### src/rtl/ifu_pkg.sv
// rtl/ifu_pkg.sv - shared types and constants for the instruction fetch unit
package ifu_pkg;

    localparam int XLEN        = 32;
    localparam int INSTR_BYTES = 4;

    typedef enum logic [1:0] {
        S_REQ,
        S_WAIT,
        S_DROP
    } ifu_state_e;

    typedef struct packed {
        logic [XLEN-1:0] pc;
        logic [XLEN-1:0] instr;
    } ifu_entry_t;

    function automatic logic [XLEN-1:0] align_pc(input logic [XLEN-1:0] pc);
        return {pc[XLEN-1:2], 2'b00};
    endfunction

endpackage

### src/rtl/ifu_fifo.sv
// rtl/ifu_fifo.sv - instruction buffer: pc/instr entries with push, pop and flush (flush wins)
module ifu_fifo
    import ifu_pkg::*;
#(
    parameter int  DEPTH = 2,
    localparam int PTR_W = $clog2(DEPTH),
    localparam int CNT_W = PTR_W + 1
) (
    input  logic             clk_i,
    input  logic             rst_i,
    input  logic             push_i,
    input  ifu_entry_t       push_data_i,
    input  logic             pop_i,
    input  logic             flush_i,
    output ifu_entry_t       head_o,
    output logic [CNT_W-1:0] count_o
);

    localparam logic [CNT_W-1:0] FULL_CNT = CNT_W'(DEPTH);

    ifu_entry_t       mem_q [DEPTH];
    logic [PTR_W-1:0] rd_ptr_q;
    logic [PTR_W-1:0] wr_ptr_q;
    logic [CNT_W-1:0] count_q;
    logic             do_push;
    logic             do_pop;

    assign do_push = push_i && (count_q != FULL_CNT);
    assign do_pop  = pop_i && (count_q != '0);

    always_ff @(posedge clk_i or posedge rst_i) begin
        if (rst_i) begin
            rd_ptr_q <= '0;
            wr_ptr_q <= '0;
            count_q  <= '0;
            for (int i = 0; i < DEPTH; i++) begin
                mem_q[i] <= '0;
            end
        end else if (flush_i) begin
            rd_ptr_q <= '0;
            wr_ptr_q <= '0;
            count_q  <= '0;
        end else begin
            if (do_push) begin
                mem_q[wr_ptr_q] <= push_data_i;
                wr_ptr_q        <= wr_ptr_q + PTR_W'(1);
            end
            if (do_pop) begin
                rd_ptr_q <= rd_ptr_q + PTR_W'(1);
            end
            case ({do_push, do_pop})
                2'b10:   count_q <= count_q + CNT_W'(1);
                2'b01:   count_q <= count_q - CNT_W'(1);
                default: count_q <= count_q;
            endcase
        end
    end

    assign head_o  = mem_q[rd_ptr_q];
    assign count_o = count_q;

endmodule

### src/rtl/instr_fetch_unit.sv
// rtl/instr_fetch_unit.sv - fetch stage: PC, single-outstanding imem requests, decode buffer, redirect flush
// Optional IFU_PERF_CNT_EN adds fetch/drop performance counter outputs.
module instr_fetch_unit
    import ifu_pkg::*;
#(
    parameter logic [31:0] RESET_PC  = 32'h0000_0000,
    parameter int          BUF_DEPTH = 2
) (
    input  logic        clk_i,
    input  logic        rst_i,
    output logic        imem_req_o,
    output logic [31:0] imem_addr_o,
    input  logic        imem_gnt_i,
    input  logic        imem_rvalid_i,
    input  logic [31:0] imem_rdata_i,
    input  logic        redirect_i,
    input  logic [31:0] redirect_pc_i,
    output logic        instr_valid_o,
    output logic [31:0] instr_o,
    output logic [31:0] instr_pc_o,
    input  logic        instr_ready_i
`ifdef IFU_PERF_CNT_EN
    ,
    output logic [31:0] perf_fetch_cnt_o,
    output logic [31:0] perf_drop_cnt_o
`endif
);

    localparam int               CNT_W    = $clog2(BUF_DEPTH) + 1;
    localparam logic [CNT_W-1:0] FULL_CNT = CNT_W'(BUF_DEPTH);

    ifu_state_e       state_q, state_d;
    logic [31:0]      pc_q, pc_d;
    logic [31:0]      req_pc_q;
    logic             req;
    logic             push;
    logic             pop;
    logic             drop_rsp;
    logic [CNT_W-1:0] count;
    ifu_entry_t       head;
    ifu_entry_t       push_entry;

    always_ff @(posedge clk_i or posedge rst_i) begin
        if (rst_i) begin
            state_q  <= S_REQ;
            pc_q     <= RESET_PC;
            req_pc_q <= RESET_PC;
        end else begin
            state_q <= state_d;
            pc_q    <= pc_d;
            if (req && imem_gnt_i) begin
                req_pc_q <= pc_q;
            end
        end
    end

    // A redirect with the response already on the bus consumes it, so no DROP wait is needed.
    always_comb begin
        state_d  = state_q;
        pc_d     = pc_q;
        req      = 1'b0;
        push     = 1'b0;
        drop_rsp = 1'b0;
        case (state_q)
            S_REQ: begin
                req = !rst_i && (count < FULL_CNT) && !redirect_i;
                if (req && imem_gnt_i) begin
                    state_d = S_WAIT;
                end
            end
            S_WAIT: begin
                if (imem_rvalid_i) begin
                    state_d  = S_REQ;
                    push     = !redirect_i;
                    drop_rsp = redirect_i;
                end else if (redirect_i) begin
                    state_d = S_DROP;
                end
            end
            S_DROP: begin
                if (imem_rvalid_i) begin
                    state_d  = S_REQ;
                    drop_rsp = 1'b1;
                end
            end
            default: state_d = S_REQ;
        endcase
        if (redirect_i) begin
            pc_d = align_pc(redirect_pc_i);
        end else if (req && imem_gnt_i) begin
            pc_d = pc_q + 32'(INSTR_BYTES);
        end
    end

    assign push_entry.pc    = req_pc_q;
    assign push_entry.instr = imem_rdata_i;
    assign pop              = instr_valid_o && instr_ready_i;

    ifu_fifo #(
        .DEPTH(BUF_DEPTH)
    ) u_fifo (
        .clk_i      (clk_i),
        .rst_i      (rst_i),
        .push_i     (push),
        .push_data_i(push_entry),
        .pop_i      (pop),
        .flush_i    (redirect_i),
        .head_o     (head),
        .count_o    (count)
    );

    assign imem_req_o    = req;
    assign imem_addr_o   = pc_q;
    assign instr_valid_o = (count != '0);
    assign instr_o       = head.instr;
    assign instr_pc_o    = head.pc;

`ifdef IFU_PERF_CNT_EN
    logic [31:0] fetch_cnt_q;
    logic [31:0] drop_cnt_q;
    logic [31:0] flushed;

    // A head popped in the redirect cycle was delivered, not flushed.
    assign flushed = redirect_i ? (32'(count) - 32'(pop)) : 32'd0;

    always_ff @(posedge clk_i or posedge rst_i) begin
        if (rst_i) begin
            fetch_cnt_q <= '0;
            drop_cnt_q  <= '0;
        end else begin
            fetch_cnt_q <= fetch_cnt_q + 32'(pop);
            drop_cnt_q  <= drop_cnt_q + flushed + 32'(drop_rsp);
        end
    end

    assign perf_fetch_cnt_o = fetch_cnt_q;
    assign perf_drop_cnt_o  = drop_cnt_q;
`endif

endmodule

### config.mk
export PLATFORM = ihp-sg13g2
export DESIGN_NAME = instr_fetch_unit
export DESIGN_NICKNAME = d
export VERILOG_FILES = /design/src/rtl/ifu_pkg.sv /design/src/rtl/ifu_fifo.sv /design/src/rtl/instr_fetch_unit.sv
export SDC_FILE = /design/constraint.sdc
export NUM_CORES = 1
export LEC_CHECK = 0
export BUFFER_PORTS_ARGS = -buffer_cell sg13g2_buf_4
export CORE_UTILIZATION = 45
export CTS_CLUSTER_DIAMETER = 120
export DETAILED_ROUTE_END_ITERATION = 10
export GPL_TIMING_DRIVEN = 0
export PLACE_DENSITY = 0.71
export SYNTH_ARGS = -nofsm -noshare
export SYNTH_HDL_FRONTEND = slang
export SYNTH_SLANG_ARGS = --single-unit
### constraint.sdc
create_clock -name clk_i -period 5.38 [get_ports clk_i]
set_clock_uncertainty 0.1 [all_clocks]
set_input_delay 1.076 -clock clk_i [delete_from_list [all_inputs] [get_ports clk_i]]
set_output_delay 1.076 -clock clk_i [all_outputs]
set_load 0.03 [all_outputs]
**After elaboration in Yosys (flattened, before gate mapping)**

Index checks and enable logic that the tools add are counted.
Widths: inputs -> output; s select.

- Eq/ne operators: 8
- Reduce and logical (&&, ||, !) cells: 18
- Bitwise logic cells: 3
- $add $sub $neg: 5
- Order comparisons: 4
- Multiplexer cells: 22

Operators by type and width:

| kind | number |
|---|---|
| $mux 64 | 4 |
| $bwmux 128 | 1 |
| $demux 64 s1 | 1 |
| $mux 32 | 2 |
| $add 32x3->32 const B | 1 |
| $mux 2 | 5 |
| $logic_and 1x1->1 | 8 |
| $reduce_bool 2->1 | 4 |
| $mux 1 | 7 |
| $ne 2x2->1 const B | 3 |
| $pmux 2 s3 | 1 |
| $eq 2x1->1 const B | 2 |
| $eq 2x2->1 const B | 2 |
| $ge 2x2->1 const B | 2 |
| $not 1->2 | 2 |
| $pmux 2 s2 | 1 |
| $ne 3x3->1 const B | 1 |
| $reduce_and 3->1 | 1 |
| $reduce_bool 3->1 | 1 |
| $add 1x1->1 const B | 2 |
| $add 2x1->2 const B | 1 |
| $logic_not 1->1 | 2 |
| $logic_not 2->1 | 1 |
| $lt 2x1->1 const B | 1 |
| 4 further kinds | 4 |

- Output and inout bits: 98
- Flip-flop bits (word level): 198

**Depth between registers and ports, before layout**

Gate-level depths: netlist (run 1).

- Depth after elaboration: 7
- Gate-level depth with buffers: 9

**By module**

A second synthesis (run 1) with hierarchy kept.

- Cell total of the unflattened synthesis: 677
- Area total of the unflattened synthesis: 16,280.3 um^2

By module, submodules not included:

| module | seq. area each (um^2) | cells each | area an instance (um^2) | instances |
|---|---|---|---|---|
| ifu_fifo | 6,466.5 | 371 | 10,773.9 | 1 |
| instr_fetch_unit | 3,037.3 | 306 | 5,506.4 | 1 |

**Worst setup path after synthesis (run 1)**

No wires, ideal clock.

- Kind: input -> output
- Start: input rst_i
- End: output imem_req_o
- Data required time: 4,204 ps
- Stages: 2
- Buffers on the path: 0
- Slack: -217 ps
- Arrival: 4,421 ps
- Cells stage by stage: inv_1 -> and3_1

- Cells in the longest elaborated chain, start to end: 4

Ends and longest elaborated chain:

| what | line | source |
|---|---|---|
| start, declared | instr_fetch_unit.sv:10 | `input logic rst_i,` |
| $logic_not 1->1 (no source line) | n/a |  |
| $logic_and 1x1->1 (2 in a row) | instr_fetch_unit.sv:66 | `req = !rst_i && (count < FULL_CNT) && !redirect_i;` |
| $mux 1 | instr_fetch_unit.sv:64 | `case (state_q)` |
| end, declared | instr_fetch_unit.sv:11 | `output logic imem_req_o,` |

Every way passes these cells.

**Final worst setup path (run 1)**

Same ends and word-level chain as after synthesis.

==> key figures, run 1 <==
Run status
  • Status: finished, violations left
  • Failing checks: max-fanout violations

Drt
  • DRC viols: 0
  • Drt via density: 6.38
  • First-pass DRT Iterations: 4
  • Wire per inst: 33.6 um
  • Initial DRC Count: 377
  • Routed WL: about 33,000 um
  • Via count: 6,352
  • Detail Route Antenna Nets: 0

Logic synthesis
  • YS warnings: 1
  • Mapped Cells: 707
  • Prevailing post-synth register cell: dfrbpq_1
  • Syn_area_per_cell: 22.5 um^2
  • Mapped cell area: 0.0159 mm^2
  • Synthesized flop and latch total: 190
  • Synth top area share: 0.584
  • Synth unique cells: 34
  • Synth top area cells: dfrbpq_1 (58%), mux2_1 (23%), o21ai_1 (2.5%)
  • Leading area contributor after synthesis: dfrbpq_1
  • Sequential element share of the synthesized area: 0.584

STA
  • Worst slew pin tran: 359 ps
  • Max-fanout violation count: 1
  • Worst hold slack: 184 ps
  • Worst setup slack after layout: 2360 ps
  • RSZ-0062 raised after global routing: false
  • F_max: 0.331 GHz
  • Final Hold Fails: 0
  • Post-layout min period: approximately 3000 ps
  • Slew headroom: 0.857
  • Setup TNS: 0 ps
  • Tcrit/Tclk final: 0.562
  • Final number of max-transition violations: 0
  • Setup-failing EPs final: 0

Clocking
  • CTS Buf Count: 49
  • Clock Latency Late Sink: about 370 ps
  • H-Tree Depth: 5
  • # Post-CTS Setup Buffers: 0
  • CTS tree: built
  • Root Buffer Master: buf_8
  • CTS clk-pin slew, worst paths: around 30 ps
  • Post-CTS Resized: 0
  • Post-CTS Hold Fix Bufs: 0
  • Clock buffer depth: 3
  • CTS sink cnt: 190

Die
  • Starting density of the core: 0.459
  • Die area: 0.0498 mm^2
  • Row cnt: 49
  • Core box area: 0.0348 mm^2
  • Chip height: around 220 um
  • # IOs: 168
  • N_taps: 0
  • Die width: 223 um

Power
  • Switch Pwr: 0.000898 W
  • Cell Pwr Density: 218 mW/mm^2
  • Cell-internal power: 0.00353 W
  • Leakage: 1070 nW
  • Max VDD drop: 4.98 mV
  • Combinational Power Share: 0.171
  • Clock share of power: 0.297
  • Seq pwr share: 0.532
  • Sw Ratio: 0.203

GRT
  • Metal4 usage: 0.000698
  • Grt total ovfl: 0
  • Tot GR Track Use: 0.0896
  • Largest net degree at the start of global routing: 17
  • First-pass GRT wire length: around 51,000 um
  • Initial antenna violation count: 0
  • Vias in the first global route: 6,807
  • GR Util Metal2: 0.217
  • Global route hottest layer: Metal2
  • Metal3 Use GR: 0.148

Finish
  • Most frequent cells in the layout: mux2_1 (198), dfrbpq_1 (190), buf_4 (170)
  • # diodes: 0
  • Cell area after layout: 0.0203 mm^2
  • Area grow syn2layout: 27.6%
  • Layout cell share with drive strength beyond 1: 0.248
  • Commonest non-fill, non-tap cell in the layout: mux2_1
  • Nets: 1,065
  • Non-Filler Instances: 995

Placement
  • Placed insts: 944
  • Dpl hpwl: 26,000 um
  • Gp weighted congestion: 0.556
  • Placed cell areas: 0.0188 mm^2
  • Port bufs: 160
  • Setup Slack @ Placement: 2360 ps

Worst setup path
  • Crit path DAT: 1840 ps
  • Worst setup path class: in -> out
  • Critical Path RT: 4200 ps
  • Startpoint Class: primary input
  • Crit Path Max Fanout: 8
  • CP endpoint kind: primary output

Job
  • Max Cap Viol: 0

Hold path
  • HP Class: reg -> reg
## power groups by stage
| stage | logic, W | registers, W | clock network [W] |
|---|---|---|---|
| 6_report | 0.000758 | 0.00236 | 0.00131 |
| 5_1_grt | 0.000813 | 0.00238 | 0.00139 |
| 4_1_cts | 0.000772 | 0.00236 | 0.00133 |
| 3_5_place_dp | 0.000766 | 0.00238 | 0 |
| 3_3_place_gp | 0.000749 | 0.00238 | 0 |
| 2_1_floorplan | 0.000429 | 0.00237 | 0 |
## flip-flops by register name (all words and copies together) (netlist names)
| signal | cells |
|---|---|
| state_q | 2 |
| u_fifo.mem_q | 124 |
| imem_addr_o | 30 |
| u_fifo.rd_ptr_q | 1 |
| req_pc_q | 30 |
| u_fifo.wr_ptr_q | 1 |
| u_fifo.count_o | 2 |
## cells by family after synthesis
group / Yosys count / synth area share
xor gates and xnor gates: 5 / 0.00455
AOI/OAI and AO/OA: 73 / 0.0448
buffers and inverters: 72 / 0.0427
DFF: 190 / 0.584
and+or+nand+nor: 167 / 0.0969
other: 1 / 0.000455
muxes: 199 / 0.227
## per-stage QoR
stage	total power (W)	utilization
after floorplan	0.00280	-
after global placement	0.00313	0.526
after detailed placement	0.00314	0.541
after CTS	0.00446	0.585
after global routing	0.00459	0.585
final	0.00443	0.585
## layer usage
metal	part of all wire	wire (um)
Metal2	0.50	16700
Metal3	0.47	15700
Metal4	0.031	1030
Metal5	0	0
## critical path: stages
cell    delay (ps)
buf_4           60
inv_2           50
buf_1          140
buf_1          240
and3_1         170
buf_4          110
## Yosys cell counts (11+ instances only)
| master | count |
|---|---|
| nand2b_1 | 12 |
| mux2_1 | 198 |
| dfrbpq_1 | 190 |
| o21ai_1 | 44 |
| buf_1 | 21 |
| nand3b_1 | 11 |
| a22oi_1 | 13 |
| nand2_1 | 53 |
| nor2_1 | 18 |
| nand4_1 | 14 |
| nand3_1 | 20 |
| inv_1 | 19 |
| buf_2 | 18 |
## final timing paths
path | from | endpoint | slack, ps | depth (start not counted)
setup / recovery | rst_i | imem_req_o | 2360 | 6
hold reg to reg | u_fifo.mem_q[58] | u_fifo.mem_q[58] | 180 | 2
setup reg to reg | u_fifo.count_o[1] | u_fifo.mem_q[25] | 3420 | 10
max in group asynchronous | rst_i | u_fifo.mem_q[35] | 3430 | 6
min in group asynchronous | rst_i | u_fifo.wr_ptr_q | 980 | 3
hold / removal | u_fifo.mem_q[58] | u_fifo.mem_q[58] | 180 | 2
## layout make-up
cell class	count	area [um^2]
Sequential cell	190	9310
Buffer	53	577
Inverter	19	105
Tie cell	4	29.0
Fill cell	1727	14400
Timing Repair Buffer	234	2860
Clock inverter	2	10.9
Clock buffer	49	1500
Multi-Input combinational cell	444	5940
Power figures use the tool's default switching activity.
==> run 2: changes to the inputs <==
==> constraint.sdc (replaced) <==
create_clock -name clk_i -period 2.6 [get_ports clk_i]
set_clock_uncertainty 0.1 [all_clocks]
set_input_delay 0.52 -clock clk_i [delete_from_list [all_inputs] [get_ports clk_i]]
set_output_delay 0.52 -clock clk_i [all_outputs]
set_load 0.03 [all_outputs]
==> key figures, run 2 (synthesis results as in run 1) <==
STA
  • Tcrit/Tclk final: 0.934
  • Post-layout min period: 2430 ps
  • Final Hold Fails: 0 (unchanged)
  • Final number of max-transition violations: 0 (unchanged)
  • Setup-failing EPs final: 0 (unchanged)
  • RSZ-0062 raised after global routing: false (unchanged)
  • Worst slew pin tran: 382 ps (was 359 ps)
  • Max-fanout violation count: 1 (unchanged)
  • Slew headroom: 0.848 (was 0.857)
  • F_max: between 0.4 and 0.5 GHz
  • Setup TNS: 0 ps (unchanged)

Clocking
  • Post-CTS Resized: 0 (unchanged)
  • Clock buffer depth: 3 (unchanged)
  • CTS Buf Count: 49 (unchanged)
  • # Post-CTS Setup Buffers: 0 (unchanged)
  • Post-CTS Hold Fix Bufs: 0 (unchanged)
  • H-Tree Depth: 5 (unchanged)
  • Clock Latency Late Sink: 370 ps (about the same)
  • CTS sink cnt: 190 (unchanged)
  • CTS tree: built (unchanged)
  • Root Buffer Master: buf_8 (unchanged)
  • CTS clk-pin slew, worst paths: 30 ps (about the same)

Die
  • Die width: 223 um (unchanged)
  • Core box area: 0.0348 mm^2 (unchanged)
  • Row cnt: 49 (unchanged)
  • N_taps: 0 (unchanged)
  • # IOs: 168 (unchanged)
  • Die area: 0.0498 mm^2 (unchanged)
  • Chip height: 223 um (unchanged)
  • Starting density of the core: 0.459 (unchanged)

Drt
  • First-pass DRT Iterations: 4 (unchanged)
  • Drt via density: 6.19 (was 6.38)
  • Detail Route Antenna Nets: 0 (unchanged)
  • Routed WL: 33,000 um (was 33,400 um)
  • Via count: 6,168 (was 6,352)
  • Initial DRC Count: 251 (was 377)
  • DRC viols: 0 (unchanged)
  • Wire per inst: 33.1 um (was 33.6 um)

GRT
  • Global route hottest layer: Metal2 (unchanged)
  • Metal4 usage: 0.00105 (was 0.000698)
  • Grt total ovfl: 0 (unchanged)
  • GR Util Metal2: 0.211 (was 0.217)
  • First-pass GRT wire length: 49,800 um (was 50,800 um)
  • Vias in the first global route: 6,728 (was 6,807)
  • Initial antenna violation count: 0 (unchanged)
  • Largest net degree at the start of global routing: 17 (unchanged)
  • Tot GR Track Use: 0.0878 (was 0.0896)
  • Metal3 Use GR: 0.146 (was 0.148)

Finish
  • Largest register FFs: 124 (unchanged)
  • Most frequent cells in the layout: mux2_1 (198), dfrbpq_1 (190), buf_4 (170) (unchanged)
  • Area grow syn2layout: 27.7% (was 27.6%)
  • Non-Filler Instances: 996 (was 995)
  • Area of the multi-input gates: 0.00594 mm^2 (unchanged)
  • Layout cell share with drive strength beyond 1: 0.248 (about the same)
  • Layout Utilization: 0.585 (about the same)
  • Fillers: 1,747 (was 1,727)
  • Biggest register: u_fifo.mem_q (unchanged)
  • Nets: 1,066 (was 1,065)
  • Cell area after layout: 0.0203 mm^2 (about the same)
  • # diodes: 0 (unchanged)
  • Commonest non-fill, non-tap cell in the layout: mux2_1 (unchanged)
  • Flip-flop and latch area: 0.00931 mm^2 (unchanged)

Worst setup path
  • CP endpoint kind: primary output (unchanged)
  • R2r endpoint: u_fifo.mem_q[14] (was u_fifo.mem_q[25])
  • Crit path DAT: 1810 ps (was 1840 ps)
  • Critical Path RT: 1980 ps (was 4200 ps)
  • FF-to-FF path depth: 10 (unchanged)
  • Worst setup path class: reg -> out (was in -> out)
  • Startpoint Class: register (was primary input)
  • Reg2reg start: u_fifo.count_o[1] (unchanged)
  • Crit Path Max Fanout: 8 (unchanged)
  • Worst R2R Setup Slack: 660 ps (was 3420 ps)

Hold path
  • Hold_sp: u_fifo.mem_q[57] (was u_fifo.mem_q[58])
  • HP Class: reg -> reg (unchanged)
  • Hold path endpoint: u_fifo.mem_q[57] (was u_fifo.mem_q[58])
  • Hold path depth: 2 (unchanged)

Placement
  • Placed insts: 945 (was 944)
  • Dpl hpwl: 25,700 um (was 26,000 um)
  • Port bufs: 160 (unchanged)
  • Placed cell areas: 0.0188 mm^2 (about the same)
  • Gp weighted congestion: 0.559 (was 0.556)

Power
  • Combinational Power Share: 0.170 (was 0.171)
  • Cell-internal power: 0.00731 W (was 0.00353 W)
  • Max VDD drop: 5.91 mV (was 4.98 mV)
  • Cell Pwr Density: 450 mW/mm^2 (was 218 mW/mm^2)
  • Overall power: 0.00917 W (was 0.00443 W)
  • Clock share of power: 0.297 (about the same)
  • Leakage: 1070 nW (about the same)
  • Seq pwr share: 0.533 (was 0.532)
  • Switch Pwr: 0.00185 W (was 0.000898 W)
  • Sw Ratio: 0.202 (was 0.203)

Run status
  • Status: finished, violations left (unchanged)
  • Failing checks: max-fanout violations (unchanged)

Job
  • Max Cap Viol: 0 (unchanged)
[run 2: area by class of cell]
| cell class | instances | area share |
|---|---|---|
| buffer | 53 | 0.0284 |
| clock buffer | 49 | 0.0739 |
| clock inverter | 2 | 0.000535 |
| inverter | 19 | 0.00535 |
| multi-input combinational | 444 | 0.292 |
| sequential | 190 | 0.457 |
| tie | 4 | 0.00143 |
| timing repair buffer | 235 | 0.141 |
[run 2: power by group through the flow]
stage | registers [W] | clock network [W] | logic, W
4_1_cts | 0.00489 | 0.00275 | 0.00159
3_3_place_gp | 0.00492 | 0 | 0.00155
5_1_grt | 0.00493 | 0.00287 | 0.00168
6_report | 0.00488 | 0.00272 | 0.00156
3_5_place_dp | 0.00492 | 0 | 0.00158
2_1_floorplan | 0.00489 | 0 | 0.000887
[run 2: routing by layer]
metal | share of wire | vias to the layer above | wire [um]
Metal5 | 0 | - | 0
Metal4 | 0.032 | 0 | 1070
Metal3 | 0.47 | 113 | 15400
Metal2 | 0.50 | 2829 | 16500
Metal1 | - | 3226 | -
[run 2: critical path: stages (launching register included)]
cell	delay [ps]
dfrbpq_1	170
buf_1	140
buf_1	340
buf_1	190
buf_1	260
mux2_1	240
buf_4	100
[run 2: worst max-delay path by stage]
| stage | cells after the start | from | slack (ps) | to |
|---|---|---|---|---|
| 4_1_cts | 6 | u_fifo.rd_ptr_q | 100 | instr_pc_o[27] |
| 2_1_floorplan | 2 | rst_i | 400 | imem_req_o |
| 5_1_grt | 6 | u_fifo.rd_ptr_q | 9 | instr_pc_o[27] |
| 6_report | 6 | u_fifo.rd_ptr_q | 170 | instr_pc_o[27] |
| 3_3_place_gp | 4 | rst_i | 80 | imem_req_o |
| 3_5_place_dp | 9 | redirect_i | 210 | u_fifo.mem_q[83] |
[run 2: metrics by stage]
stage | hold slack [ps] | worst slack, ps
after floorplan | 163 | 401
after global placement | 176 | 81.3
after detailed placement | 176 | 209
after CTS | 167 | 97.2
after global routing | 157 | 9.08
final | 183 | 172
